**src/rtl/axis_channel_averager.sv**
```systemverilog
// axis_channel_averager
//
// Boxcar decimator for two packed signed ADC channels. Each accepted
// S_AXIS word carries channel A in the low half and channel B in the high
// half. Each channel is averaged on its own over 2^k consecutive accepted
// samples. One M_AXIS word with the same packing is emitted per block.
//
// Parameters:
//   AXIS_TDATA_WIDTH  word width (even; each half is one signed channel)
//   LOG2_MAX_AVG      largest usable k; accumulators are
//                     AXIS_TDATA_WIDTH/2 + LOG2_MAX_AVG bits wide
//
// Ports:
//   aclk, aresetn     clock, asynchronous active-low reset
//   log2_avg          requested k, clamped to LOG2_MAX_AVG, sampled at block start
//   S_AXIS_*          sample input stream (tdata/tvalid/tready)
//   M_AXIS_*          average output stream (tdata/tvalid/tready)
//
// Build option:
//   AXIS_CHANNEL_AVERAGER_ROUND_EN  when defined, adds 2^(k-1) before the
//   shift (round half up) for k>0; otherwise the shift floors toward -inf.
module axis_channel_averager #(
    parameter int AXIS_TDATA_WIDTH = 32,
    parameter int LOG2_MAX_AVG     = 8
) (
    input  logic                        aclk,
    input  logic                        aresetn,
    input  logic [3:0]                  log2_avg,
    input  logic [AXIS_TDATA_WIDTH-1:0] S_AXIS_tdata,
    input  logic                        S_AXIS_tvalid,
    output logic                        S_AXIS_tready,
    input  logic                        M_AXIS_tready,
    output logic [AXIS_TDATA_WIDTH-1:0] M_AXIS_tdata,
    output logic                        M_AXIS_tvalid
);

    localparam int         CH_W  = AXIS_TDATA_WIDTH / 2;
    localparam int         ACC_W = CH_W + LOG2_MAX_AVG;
    localparam int         CNT_W = LOG2_MAX_AVG;
    localparam logic [3:0] K_MAX = 4'(LOG2_MAX_AVG);

    logic [CNT_W-1:0]        cnt;
    logic [3:0]              k_l;
    logic signed [ACC_W-1:0] acc_a;
    logic signed [ACC_W-1:0] acc_b;

    logic [3:0]              k_req;
    logic [3:0]              k_eff;
    logic [CNT_W:0]          span;
    logic                    is_first;
    logic                    is_last;
    logic                    accept;
    logic signed [ACC_W-1:0] smp_a;
    logic signed [ACC_W-1:0] smp_b;
    logic signed [ACC_W-1:0] sum_a;
    logic signed [ACC_W-1:0] sum_b;
    logic signed [ACC_W-1:0] rnd;
    logic signed [ACC_W-1:0] avg_a;
    logic signed [ACC_W-1:0] avg_b;

    always_comb begin
        k_req    = (log2_avg > K_MAX) ? K_MAX : log2_avg;
        is_first = (cnt == '0);
        // At a block start the latched k is stale; the block length comes
        // from the request being latched on this very accept.
        k_eff    = is_first ? k_req : k_l;
        span     = (CNT_W+1)'(1) << k_eff;
        is_last  = ({1'b0, cnt} == (span - (CNT_W+1)'(1)));

        // Ready depends only on registered state, log2_avg and M_AXIS_tready.
        S_AXIS_tready = !(is_last && M_AXIS_tvalid && !M_AXIS_tready);
        accept        = S_AXIS_tvalid && S_AXIS_tready;

        smp_a = {{LOG2_MAX_AVG{S_AXIS_tdata[CH_W-1]}}, S_AXIS_tdata[CH_W-1:0]};
        smp_b = {{LOG2_MAX_AVG{S_AXIS_tdata[AXIS_TDATA_WIDTH-1]}},
                 S_AXIS_tdata[AXIS_TDATA_WIDTH-1:CH_W]};
        sum_a = (is_first ? '0 : acc_a) + smp_a;
        sum_b = (is_first ? '0 : acc_b) + smp_b;

`ifdef AXIS_CHANNEL_AVERAGER_ROUND_EN
        rnd = (k_eff == 4'd0) ? '0 : (ACC_W'(1) << (k_eff - 4'd1));
`else
        rnd = '0;
`endif
        // Headroom of LOG2_MAX_AVG bits covers the sum plus the rounding term.
        avg_a = (sum_a + rnd) >>> k_eff;
        avg_b = (sum_b + rnd) >>> k_eff;
    end

    always_ff @(posedge aclk or negedge aresetn) begin
        if (!aresetn) begin
            cnt           <= '0;
            k_l           <= '0;
            acc_a         <= '0;
            acc_b         <= '0;
            M_AXIS_tdata  <= '0;
            M_AXIS_tvalid <= 1'b0;
        end else begin
            if (accept) begin
                if (is_first) begin
                    k_l <= k_eff;
                end
                if (is_last) begin
                    cnt          <= '0;
                    M_AXIS_tdata <= {CH_W'(avg_b), CH_W'(avg_a)};
                end else begin
                    cnt   <= cnt + CNT_W'(1);
                    acc_a <= sum_a;
                    acc_b <= sum_b;
                end
            end
            // A new result overwrites one being taken this cycle: no bubble.
            if (accept && is_last) begin
                M_AXIS_tvalid <= 1'b1;
            end else if (M_AXIS_tready) begin
                M_AXIS_tvalid <= 1'b0;
            end
        end
    end

endmodule
```
**config.mk**
```make
export PLATFORM = asap7
export DESIGN_NAME = axis_channel_averager
export DESIGN_NICKNAME = d
export VERILOG_FILES = /design/src/rtl/axis_channel_averager.sv
export SDC_FILE = /design/constraint.sdc
export NUM_CORES = 1
export LEC_CHECK = 0
export BUFFER_PORTS_ARGS = -buffer_cell BUFx3_ASAP7_75t_R
export CAP_MARGIN = 5
export CORE_MARGIN = 1.5
export CORE_UTILIZATION = 27
export CORNER = TC
export DETAILED_ROUTE_END_ITERATION = 10
export GPL_TIMING_DRIVEN = 0
export MAX_ROUTING_LAYER = M5
export PLACE_DENSITY = 0.48
export SLEW_MARGIN = 20
export SYNTH_ARGS = -nofsm -noshare
export SYNTH_HDL_FRONTEND = slang
export SYNTH_SLANG_ARGS = --single-unit
```
**constraint.sdc**
```tcl
# times in ps, capacitances in fF
create_clock -name aclk -period 1480 [get_ports aclk]
set_input_delay 370 -clock aclk [delete_from_list [all_inputs] [get_ports aclk]]
set_output_delay 370 -clock aclk [all_outputs]
set_load 1 [all_outputs]
```
==> results of run 1 <==
state kept, by name, summed over array words and instances (netlist names):
name	flops
M_AXIS_tdata	32
k_l	4
acc_b	24
cnt	8
M_AXIS_tvalid	1
acc_a	24
worst paths after layout:
check	from	to	slack, ps
max	log2_avg[3]	S_AXIS_tready	343
min	M_AXIS_tdata[3]$_DFFE_PN0P_	M_AXIS_tdata[3]$_DFFE_PN0P_	57
max reg2reg	cnt[3]$_DFFE_PN0P_	M_AXIS_tdata[30]$_DFFE_PN0P_	726
min reg2reg	M_AXIS_tdata[3]$_DFFE_PN0P_	M_AXIS_tdata[3]$_DFFE_PN0P_	57
max in group asynchronous	aresetn	acc_b[1]$_DFFE_PN0P_	1075
min in group asynchronous	aresetn	M_AXIS_tdata[3]$_DFFE_PN0P_	319
cell type report:
class / count / area share, %
Multi-Input combinational cell: 1182 / 65.3
Sequential cell: 93 / 17.6
Buffer: 123 / 4.80
Tap cell: 238 / 3.46
Timing Repair Buffer: 68 / 3.26
Inverter: 106 / 2.31
Tie cell: 93 / 2.03
Clock buffer: 12 / 1.06
Clock inverter: 4 / 0.175
metrics by stage:
stage | power [mW] | area (sq um)
finish | 0.965 | 201
global route | 0.999 | 201
CTS | 0.958 | 201
detailed placement | 0.897 | 198
global placement | 0.895 | 197
floorplan | 0.777 | 185
per-layer routing:
metal  up-vias  track usage, %
M6           0               -
M7           -               -
M3        1047            16.9
M4          99            2.20
M2        9183            21.3
M1        5748               -
M5           0            1.73
worst register-to-register path, stage by stage, from the launching register on:
cell         delay (ps)
DFFASRHQNx1          83
AND4x2               55
BUFx6f               30
BUFx6f               27
BUFx2                52
BUFx2                47
BUFx2                43
AO21x1               29
OR2x2                24
FAx1                 24
AO32x1               33
BUFx2                28
OA211x2              41
OR4x1                38
AND3x1               22
XNOR2x2              39
AO222x2              46
AO21x1               27
OA211x2              34
AO22x1               28
cells by family after synthesis:
group | Yosys count | share of synthesized area [%]
and+or+nand+nor | 459 | 23.1
xor gates and xnor gates | 83 | 7.39
DFF | 93 | 19.5
other | 1 | 0.0242
adders and majority gates | 3 | 0.258
buffers and inverters | 229 | 7.90
AOI/OAI and AO/OA | 637 | 41.8
Yosys cell counts, drive strengths merged (10+ instances only):
| cell type | count |
|---|---|
| NAND2 | 75 |
| BUF | 123 |
| AOI211 | 28 |
| AOI21 | 42 |
| OAI21 | 28 |
| AOI22 | 11 |
| AND3 | 63 |
| AO32 | 28 |
| AND4 | 25 |
| XOR2 | 16 |
| OR2 | 56 |
| AO211 | 13 |
| AO21 | 167 |
| INV | 106 |
| DFFASRHQN | 93 |
| OR3 | 57 |
| OR4 | 10 |
| OA211 | 77 |
| NOR2 | 48 |
| OA21 | 138 |
| AO221 | 32 |
| XNOR2 | 67 |
| AND2 | 106 |
| AO22 | 22 |
| OA22 | 14 |
power by group through the flow:
stage,logic (mW),registers (mW),clock network (mW)
3_5_place_dp,0.758,0.139,0
5_1_grt,0.794,0.140,0.0652
6_report,0.767,0.137,0.0607
3_3_place_gp,0.756,0.139,0
4_1_cts,0.759,0.137,0.0622
2_1_floorplan,0.643,0.134,0
==> impl_results.md, run 1 <==
- Status: finished, final reports clean
- Die X-Extent: 28.9 um
- CP endpoint kind: primary output
- Worst path arrival time: 767 ps
- Port bufs: 66
- Cts repair resizes: 0
- Crit-path max cell delay: 50 ps
- Max_slew headroom: 69.2%
- Row Count: 95
- Slew Viols, Final: 0
- Max cap viols: 0
- Total length of routed wires: 6.19 mm
- P per Cell Area: 4810 nW/um^2
- Area share of the largest cell type after synthesis: 19.5%
- Slew @ Worst Pin: 98.7 ps
- Sw frac: 48.0%
- Cells along the critical path: BUFx3, INVx1, AND4x1, NOR2x1, BUFx2, OR3x1, AO21x1, OA211x2, AND3x1, BUFx2, BUFx2, NAND2x1, BUFx3
- Hold WS: 57.2 ps
- Register area share after synthesis: approximately 20%
- WL M2: 2.58 mm
- Worst Hold Class: flip-flop to flip-flop
- Cells after DPL: 1903
- CTS tree: built
- Static Leak: 153 nW
- Endpoints failing setup: 0
- Max H-tree Level: 3
- WP depth: 13
- Post-route ant nets: 0
- Detailed Routing Iterations Pass 1: 4
- Residual DRC: 0
- Largest net degree at the start of global routing: 40
- Maximum root-to-sink buffer count: 2
- Clock Skews: 5.12 ps
- Most frequent cells in the layout: 166 x AO21x1, 138 x OA21x2, 114 x BUFx2
- Vias in the first global route: 13500
- P&R area growth vs syn: 11.1%
- 1st-iter DRT viols: 370
- M3 WL: 2.89 mm
- Synth warnings: 1
- Clock Tree Root: BUFx8
- Worst Setup Path Type: primary input to primary output
- Peak supply drop: 884 uV
- Ys async rst share: 100%
- Cell-internal power: between 0.5 and 0.6 mW
- Final std cells w/o fill: 1919
- DP Worst Slack: 345 ps
- Clock sinks: 93
- Global-route wire length before repair: 8.78 mm
- Initial Utilization: 27.3%
- IO Pins: 74
- CTS buffer count: 9
- # hold bufs at CTS: 0
- Mapped cell area: 181 sq um
- Routed len/inst: between 3 and 4 um
- Vias per Instance: 8.38
- Final core occ: between 30% and 40%
- Share of layout cells above drive strength 1: 43.1%
- Fillers: 3239
- Wire length on M4: 577 um
- Via count: 16100
- Multi-input gate area: 131 sq um
- Diodes inserted: 0
- Most frequent CP cell: BUFx2
- Die Span Y: 28.9 um
- Setup TNS: 0 ps
- Total grt overflow: 0
- Final #Nets: ~1700
- Worst path slowest cell: OR3x1
- Clock slew at reported path FFs: 21 ps
- Clock power frac: 6.3%
- Post-synthesis cell count: 1505
- CP delay by family, top: buffers and inverters
- R2R cell count: 19
- Number of synthesized register bits: 93
- Synth area leader: DFFASRHQNx1
- Crit path max fanout: 10
- Final hold vios: 0
- Final worst slack: 343 ps
- Full die area: around 830 sq um
- Comb pwr share: 79.5%
- Commonest non-fill, non-tap cell in the layout: AO21x1
- Yosys cell types: a little under 50
- Post-CTS Setup Repair Bufs: 0
- Core area: 662 sq um
- Top_reg_cell synth: DFFASRHQNx1
- Total GRT Usage: 11.3%
- Clk Latency, worst-skew pair: 61 ps
- DR top layer: M5
- Crit path buffers/inverters: 6
- Dominant cells by area after synthesis: DFFASRHQNx1 20%, AO21x1 8.0%, OA21x2 7.8%
- Tmin final: ~1100 ps
- Peak Freq: 0.880 GHz
- Worst Path Required: approximately 1100 ps
- Synthesized area per cell: roughly 0.12 sq um
- Placer Congestion: 0.670
- Unrepaired setup endpoints after global routing: no
- Net Sw Power: 0.464 mW
- Final worst path period share: about three quarters
- Register area: 35.3 sq um
- Crit start category: primary input
- Post-DP HPWL: around 4.9 mm
- Sequential power share: 14.2%
- Hold depth: 1
Note: power is estimated with default switching activity, not from simulation.
==> run 2, diff against run 1 <==
--- a/config.mk
+++ b/config.mk
@@ -13,7 +13,7 @@
 export DETAILED_ROUTE_END_ITERATION = 10
 export GPL_TIMING_DRIVEN = 0
 export MAX_ROUTING_LAYER = M5
-export PLACE_DENSITY = 0.48
+export PLACE_DENSITY = 0.49
 export SLEW_MARGIN = 20
 export SYNTH_ARGS = -nofsm -noshare
 export SYNTH_HDL_FRONTEND = slang
==> constraint.sdc (replaced) <==
# times in ps, capacitances in fF
create_clock -name aclk -period 1000 [get_ports aclk]
set_input_delay 250 -clock aclk [delete_from_list [all_inputs] [get_ports aclk]]
set_output_delay 250 -clock aclk [all_outputs]
set_load 1 [all_outputs]
==> run 2 against run 1 <==
Clock-buffer cell count down 2. Sequential cell count unchanged. Core utilization up 0.051 points. Total power up 48%. Hold slack about the same. Sequential share of layout area about the same. Via count about the same. Die area unchanged. Wire length down 0.86%. Worst setup slack worse by 240 ps. Register-to-register slack worse by 480 ps. Critical path type unchanged. Largest cell class unchanged.
==> impl_results.md, run 2 (same netlist as run 1, synthesis figures left out) <==
- Unrepaired setup endpoints after global routing: no
- # hold bufs at CTS: 0 (unchanged)
- Crit start category: primary input
- CTS buffer count: 9 (unchanged)
- Maximum root-to-sink buffer count: 2 (unchanged)
- Crit path max fanout: 10 (unchanged)
- Diodes inserted: 0 (unchanged)
- Clock Skews: 5.09 ps (-0.0223 ps)
- Total length of routed wires: 6.13 mm (-0.86%)
- Routed len/inst: 3.20 um (-0.81%)
- Register name with the most flops: M_AXIS_tdata
- Clock Tree Root: BUFx8
- Share of layout cells above drive strength 1: 43.1% (about the same)
- Clk Latency, worst-skew pair: 62 ps (about the same)
- Worst path arrival time: 645 ps (-122 ps)
- Via count: 16100 (-0.068%)
- Max H-tree Level: 3 (unchanged)
- Crit Reg-Reg Startpoint: cnt[3]$_DFFE_PN0P_
- Post-CTS Setup Repair Bufs: 0 (unchanged)
- P per Cell Area: 7090 nW/um^2 (+47%)
- Slew @ Worst Pin: 88.0 ps (-10.7 ps)
- Largest regs: M_AXIS_tdata (32), acc_a (24), acc_b (24)
- Global-route wire length before repair: 8.71 mm (-0.83%)
- Full die area: 833 sq um (unchanged)
- M3 WL: 2.86 mm (-1.0%)
- R2R cell count: 19 (unchanged)
- Die X-Extent: 28.9 um (unchanged)
- Die Span Y: 28.9 um (unchanged)
- 1st-iter DRT viols: 427 (+15%)
- Placer Congestion: 0.700 (+4.5%)
- Peak supply drop: 1420 uV (+61%)
- WL M2: 2.64 mm (+2.4%)
- Setup TNS: 0 ps (unchanged)
- Peak Freq: 1.12 GHz
- P&R area growth vs syn: 11.3%
- Worst Hold Class: flip-flop to flip-flop
- Hold WS: 57.2 ps (-0.0104 ps)
- Final hold vios: 0 (unchanged)
- Worst Setup Path Type: primary input to primary output
- Status: finished, final reports clean
- Post-DP HPWL: 4.85 mm (-0.43%)
- Final worst path period share: 89.5%
- Detailed Routing Iterations Pass 1: 4 (unchanged)
- Port bufs: 66 (unchanged)
- Vias in the first global route: 13600 (+0.74%)
- Wire length on M4: 504 um (-13%)
- Residual DRC: 0 (unchanged)
- Max cap viols: 0 (unchanged)
- DR top layer: M5
- Endpoints failing setup: 0 (unchanged)
- Cts repair resizes: 0 (unchanged)
- Final worst slack: 105 ps (-238 ps)
- Initial Utilization: 27.3% (unchanged)
- Largest net degree at the start of global routing: 41 (+2.5%)
- Tmin final: 895 ps
- Crit Reg-Reg Endpoint: M_AXIS_tdata[17]$_DFFE_PN0P_
- CP endpoint kind: primary output
- Max reg flops: 32 (unchanged)
- Worst Path Required: 750 ps (-360 ps)
- Row Count: 95 (unchanged)
- Clock sinks: 93 (unchanged)
- Max_slew headroom: 72.5% (+3.3 points)
- Commonest non-fill, non-tap cell in the layout: AO21x1
- Static Leak: 153 nW (about the same)
- Capture point of the critical path: S_AXIS_tready
- Post-route ant nets: 0 (unchanged)
- DP Worst Slack: 106 ps (-239 ps)
- Slew Viols, Final: 0 (unchanged)
- Vias per Instance: 8.38 (about the same)
- Most frequent cells in the layout: 166 x AO21x1, 138 x OA21x2, 114 x BUFx2
- Core area: 662 sq um (unchanged)
- Clock slew at reported path FFs: 19 ps (-2 ps)
- Final #Nets: 1717 (unchanged)
- CTS tree: built
- R2r setup slk: 246 ps (-480 ps)
- Worst setup startpoint: log2_avg[3]
- Total GRT Usage: 11.2% (-0.092 points)
- IO Pins: 74 (unchanged)
- Total grt overflow: 0 (unchanged)
==> run 2: cell types whose count changed in the layout (fill, tap and decap cells not counted) <==
cell	previous run	this run
BUFx8	11	9
INVx3	2	1
BUFx16f	1	0
CKINVDCx5p33	0	2
BUFx24	1	2
==> run 2: layout make-up <==
type                       count  area, sq um
multi-input combinational   1182          131
clock inverter                 5        0.919
inverter                     106         4.64
tie                           93         4.07
timing repair buffer          68         6.66
fill                        3243          461
buffer                       123         9.62
tap                          238         6.94
sequential                    93         35.3
clock buffer                  10         1.78
==> run 2: worst min-delay path by stage <==
stage                                           start                          end  slack, ps  cells after the start
final                     M_AXIS_tdata[3]$_DFFE_PN0P_  M_AXIS_tdata[3]$_DFFE_PN0P_         57                      1
after CTS                 M_AXIS_tdata[1]$_DFFE_PN0P_  M_AXIS_tdata[1]$_DFFE_PN0P_         58                      1
after floorplan           M_AXIS_tdata[0]$_DFFE_PN0P_  M_AXIS_tdata[0]$_DFFE_PN0P_         56                      1
after global routing               k_l[1]$_DFFE_PN0P_           k_l[1]$_DFFE_PN0P_         59                      1
after detailed placement  M_AXIS_tdata[1]$_DFFE_PN0P_  M_AXIS_tdata[1]$_DFFE_PN0P_         58                      1
after global placement    M_AXIS_tdata[0]$_DFFE_PN0P_  M_AXIS_tdata[0]$_DFFE_PN0P_         59                      1
==> run 2: power breakdown <==
part	leakage [nW]	switching, mW	internal [mW]
combinational	133	0.596	0.541
sequential	16.3	0.0453	0.158
clock	3.07	0.0473	0.0380
==> run 2: routing by layer <==
metal,track usage (%),up-vias
M1,-,5746
M2,21.6,9239
M3,16.6,992
M4,1.95,89
M5,1.52,0
M6,-,0
M7,-,-
==> run 2: worst max-delay path, cell delays in order <==
cell     delay (ps)
BUFx3            19
INVx1            19
AND4x1           39
NOR2x1           17
BUFx2            36
OR3x1            49
AO21x1           27
OA211x2          38
AND3x1           18
BUFx2            35
BUFx2            47
NAND2x1          25
BUFx3            21
==> run 2: through the flow <==
| stage | area, sq um | util, % | cells | total power, mW |
|---|---|---|---|---|
| 2_1_floorplan | 185 | - | 1597 | 1.15 |
| 3_3_place_gp | 197 | 29.8 | 1901 | 1.32 |
| 3_5_place_dp | 198 | 29.9 | 1903 | 1.33 |
| 4_1_cts | 201 | 30.3 | 1918 | 1.41 |
| 5_1_grt | 201 | 30.3 | 1918 | 1.47 |
| 6_report | 201 | 30.3 | 1918 | 1.42 |
==> run 3, diff against run 2 <==
--- a/config.mk
+++ b/config.mk
@@ -8,12 +8,12 @@
 export BUFFER_PORTS_ARGS = -buffer_cell BUFx3_ASAP7_75t_R
 export CAP_MARGIN = 5
 export CORE_MARGIN = 1.5
-export CORE_UTILIZATION = 27
+export CORE_UTILIZATION = 40
 export CORNER = TC
 export DETAILED_ROUTE_END_ITERATION = 10
 export GPL_TIMING_DRIVEN = 0
 export MAX_ROUTING_LAYER = M5
-export PLACE_DENSITY = 0.49
+export PLACE_DENSITY = 0.64
 export SLEW_MARGIN = 20
 export SYNTH_ARGS = -nofsm -noshare
 export SYNTH_HDL_FRONTEND = slang
==> run 3 against run 2 <==
First-iteration DRC count grew 21%. Global-route usage grew 3.1 points. Sequential power is essentially flat. Register-to-register slack lost 8 ps. Largest power group unchanged. Fmax grew 0.78%. Core utilization grew 14 points.
==> impl_results.md, run 3 (same netlist as run 1, synthesis figures left out) <==
- Final worst slack: 112 ps (+6.96 ps)
- # hold bufs at CTS: 0 (unchanged)
- Diodes inserted: 0 (unchanged)
- Cells after DPL: 1821 (-4.3%)
- Vias in the first global route: 13600 (-0.56%)
- Max_slew headroom: 71.3% (-1.3 points)
- Post-route ant nets: 0 (unchanged)
- Core area: 447 sq um (-32%)
- Endpoints failing setup: 0 (unchanged)
- Most frequent cells in the layout: 166 x AO21x1, 138 x OA21x2, 114 x BUFx2
- Die Span Y: 24.2 um (-16%)
- Share of layout cells above drive strength 1: 43.1% (about the same)
- Die X-Extent: 24.2 um (-16%)
- Worst path slowest cell: OR3x1
- Register name with the most flops: M_AXIS_tdata
- Most frequent CP cell: BUFx2
- Worst setup startpoint: log2_avg[3]
- Row Count: 78 (-18%)
- Worst Setup Path Type: primary input to primary output
- Full die area: 588 sq um (-29%)
- Status: finished, final reports clean
- Post-DP HPWL: 4.35 mm (-10%)
- Total length of routed wires: 5.53 mm (-9.8%)
- Max cap viols: 0 (unchanged)
- Via count: 16200 (+0.66%)
- Initial Utilization: 40.4% (+13 points)
- Area post-placement: 196 sq um (-1.2%)
- Post-CTS Setup Repair Bufs: 0 (unchanged)
- Clock sinks: 93 (unchanged)
- Final hold vios: 0 (unchanged)
- Clock slew at reported path FFs: 31 ps (+12 ps)
- Final #Nets: 1717 (unchanged)
- CTS buffer count: 9 (unchanged)
- Vias per Instance: 8.80 (+5.1%)
- Final Cell Area: 198 sq um (-1.5%)
- 1st-iter DRT viols: 518 (+21%)
- Largest net degree at the start of global routing: 43 (+4.9%)
- Cell-internal power: 0.721 mW (-2.0%)
- Sequential power share: 14.5% (+0.3 points)
- Tmin final: 888 ps (-6.96 ps)
- Global-route wire length before repair: 8.06 mm (-7.4%)
- CP endpoint kind: primary output
- Final core occ: 44.2% (+14 points)
- Setup TNS: 0 ps (unchanged)
- Clock Tree Root: BUFx4
- Clock power frac: 5.1% (-0.9 points)
- DP Worst Slack: 112 ps (+6.29 ps)
- Crit-path max cell delay: 49 ps (about the same)
- Crit path max fanout: 10 (unchanged)
- Worst path arrival time: 638 ps (-7 ps)
- Comb pwr share: 80.5% (+0.7 points)
- Worst Path Required: 750 ps (about the same)
- Total grt overflow: 0 (unchanged)
- Routed len/inst: 3.01 um (-5.9%)
- Total GRT Usage: 14.3% (+3.1 points)
- Static Leak: 152 nW (-0.58%)
- Cts repair resizes: 0 (unchanged)
- Cells along the critical path: BUFx3, INVx1, AND4x1, NOR2x1, BUFx2, OR3x1, AO21x1, OA211x2, AND3x1, BUFx2, BUFx2, NAND2x1, BUFx3
- Largest regs: M_AXIS_tdata (32), acc_a (24), acc_b (24)
- Port bufs: 66 (unchanged)
- R2R cell count: 19 (unchanged)
- IO Pins: 74 (unchanged)
- P per Cell Area: 7070 nW/um^2 (-0.30%)
- Hold WS: 56.3 ps (-0.855 ps)
- Placer Congestion: 0.701 (about the same)
- Sw frac: 48.4% (+0.090 points)
- Detailed Routing Iterations Pass 1: 4 (unchanged)
- Peak supply drop: 1890 uV (+32%)
- Max H-tree Level: 3 (unchanged)
- Capture point of the critical path: S_AXIS_tready
- Final Power: 1.40 mW (-1.8%)
- Slew Viols, Final: 0 (unchanged)
- Worst Hold Class: flip-flop to flip-flop
- Clock Skews: 6.92 ps (+1.82 ps)
- Crit Reg-Reg Endpoint: M_AXIS_tdata[17]$_DFFE_PN0P_
- Final worst path period share: 88.8% (-0.70 points)
- Commonest non-fill, non-tap cell in the layout: AO21x1
- Maximum root-to-sink buffer count: 2 (unchanged)
- Max reg flops: 32 (unchanged)
- Clk Latency, worst-skew pair: 76 ps (+14 ps)
- Slew @ Worst Pin: 92.0 ps (+4.02 ps)
- P&R area growth vs syn: 9.54%
- Net Sw Power: 0.677 mW (-1.7%)
- Residual DRC: 0 (unchanged)
- Crit Reg-Reg Startpoint: cnt[1]$_DFFE_PN0P_
- Final std cells w/o fill: 1837 (-4.2%)
- Crit start category: primary input
- Unrepaired setup endpoints after global routing: no
- CTS tree: built
- R2r setup slk: 238 ps (-8 ps)
- Peak Freq: 1.13 GHz (+0.78%)
[run 3: changes by cell type in the layout (fill, tap and decap cells not counted), sizes merged]
cell,previous run,this run
INV,109,111
CKINVDC,2,1
[run 3: power groups by stage]
stage          Clock [mW]  Combinational [mW]  Sequential (mW)
5_1_grt            0.0762                1.16            0.205
3_3_place_gp            0                1.10            0.205
4_1_cts            0.0725                1.11            0.202
2_1_floorplan           0               0.951            0.198
3_5_place_dp            0                1.11            0.205
6_report           0.0711                1.13            0.202
[run 3: metal layers]
| layer | GRT usage, % | wire [um] | up-vias |
|---|---|---|---|
| M1 | - | - | 5748 |
| M2 | 26.9 | 2100 | 9040 |
| M3 | 21.5 | 2610 | 1274 |
| M4 | 3.06 | 697 | 110 |
| M5 | 1.73 | 120 | 0 |
| M6 | - | 0 | 0 |
| M7 | - | 0 | - |
[run 3: how the worst min path moves through the flow]
stage               cells past startpoint  slack (ps)                   startpoint                          end
finish                                  1          56  M_AXIS_tdata[0]$_DFFE_PN0P_  M_AXIS_tdata[0]$_DFFE_PN0P_
global route                            1          59  M_AXIS_tdata[0]$_DFFE_PN0P_  M_AXIS_tdata[0]$_DFFE_PN0P_
CTS                                     1          57  M_AXIS_tdata[0]$_DFFE_PN0P_  M_AXIS_tdata[0]$_DFFE_PN0P_
detailed placement                      1          59  M_AXIS_tdata[0]$_DFFE_PN0P_  M_AXIS_tdata[0]$_DFFE_PN0P_
global placement                        1          58  M_AXIS_tdata[0]$_DFFE_PN0P_  M_AXIS_tdata[0]$_DFFE_PN0P_
floorplan                               1          56  M_AXIS_tdata[0]$_DFFE_PN0P_  M_AXIS_tdata[0]$_DFFE_PN0P_
[run 3: final cells by class]
type | instances | area (sq um)
fill | 2398 | 249
multi-input combinational | 1182 | 131
sequential | 93 | 35.3
buffer | 123 | 9.62
timing repair buffer | 68 | 6.66
inverter | 106 | 4.64
tap | 156 | 4.55
tie | 93 | 4.07
clock buffer | 10 | 1.09
clock inverter | 6 | 0.889
[run 3: critical path, delay by kind of cell]
family	cells	cell delay, ps
and+or+nand+nor	5	145
AOI/OAI and AO/OA	2	65
buffers and inverters	6	172
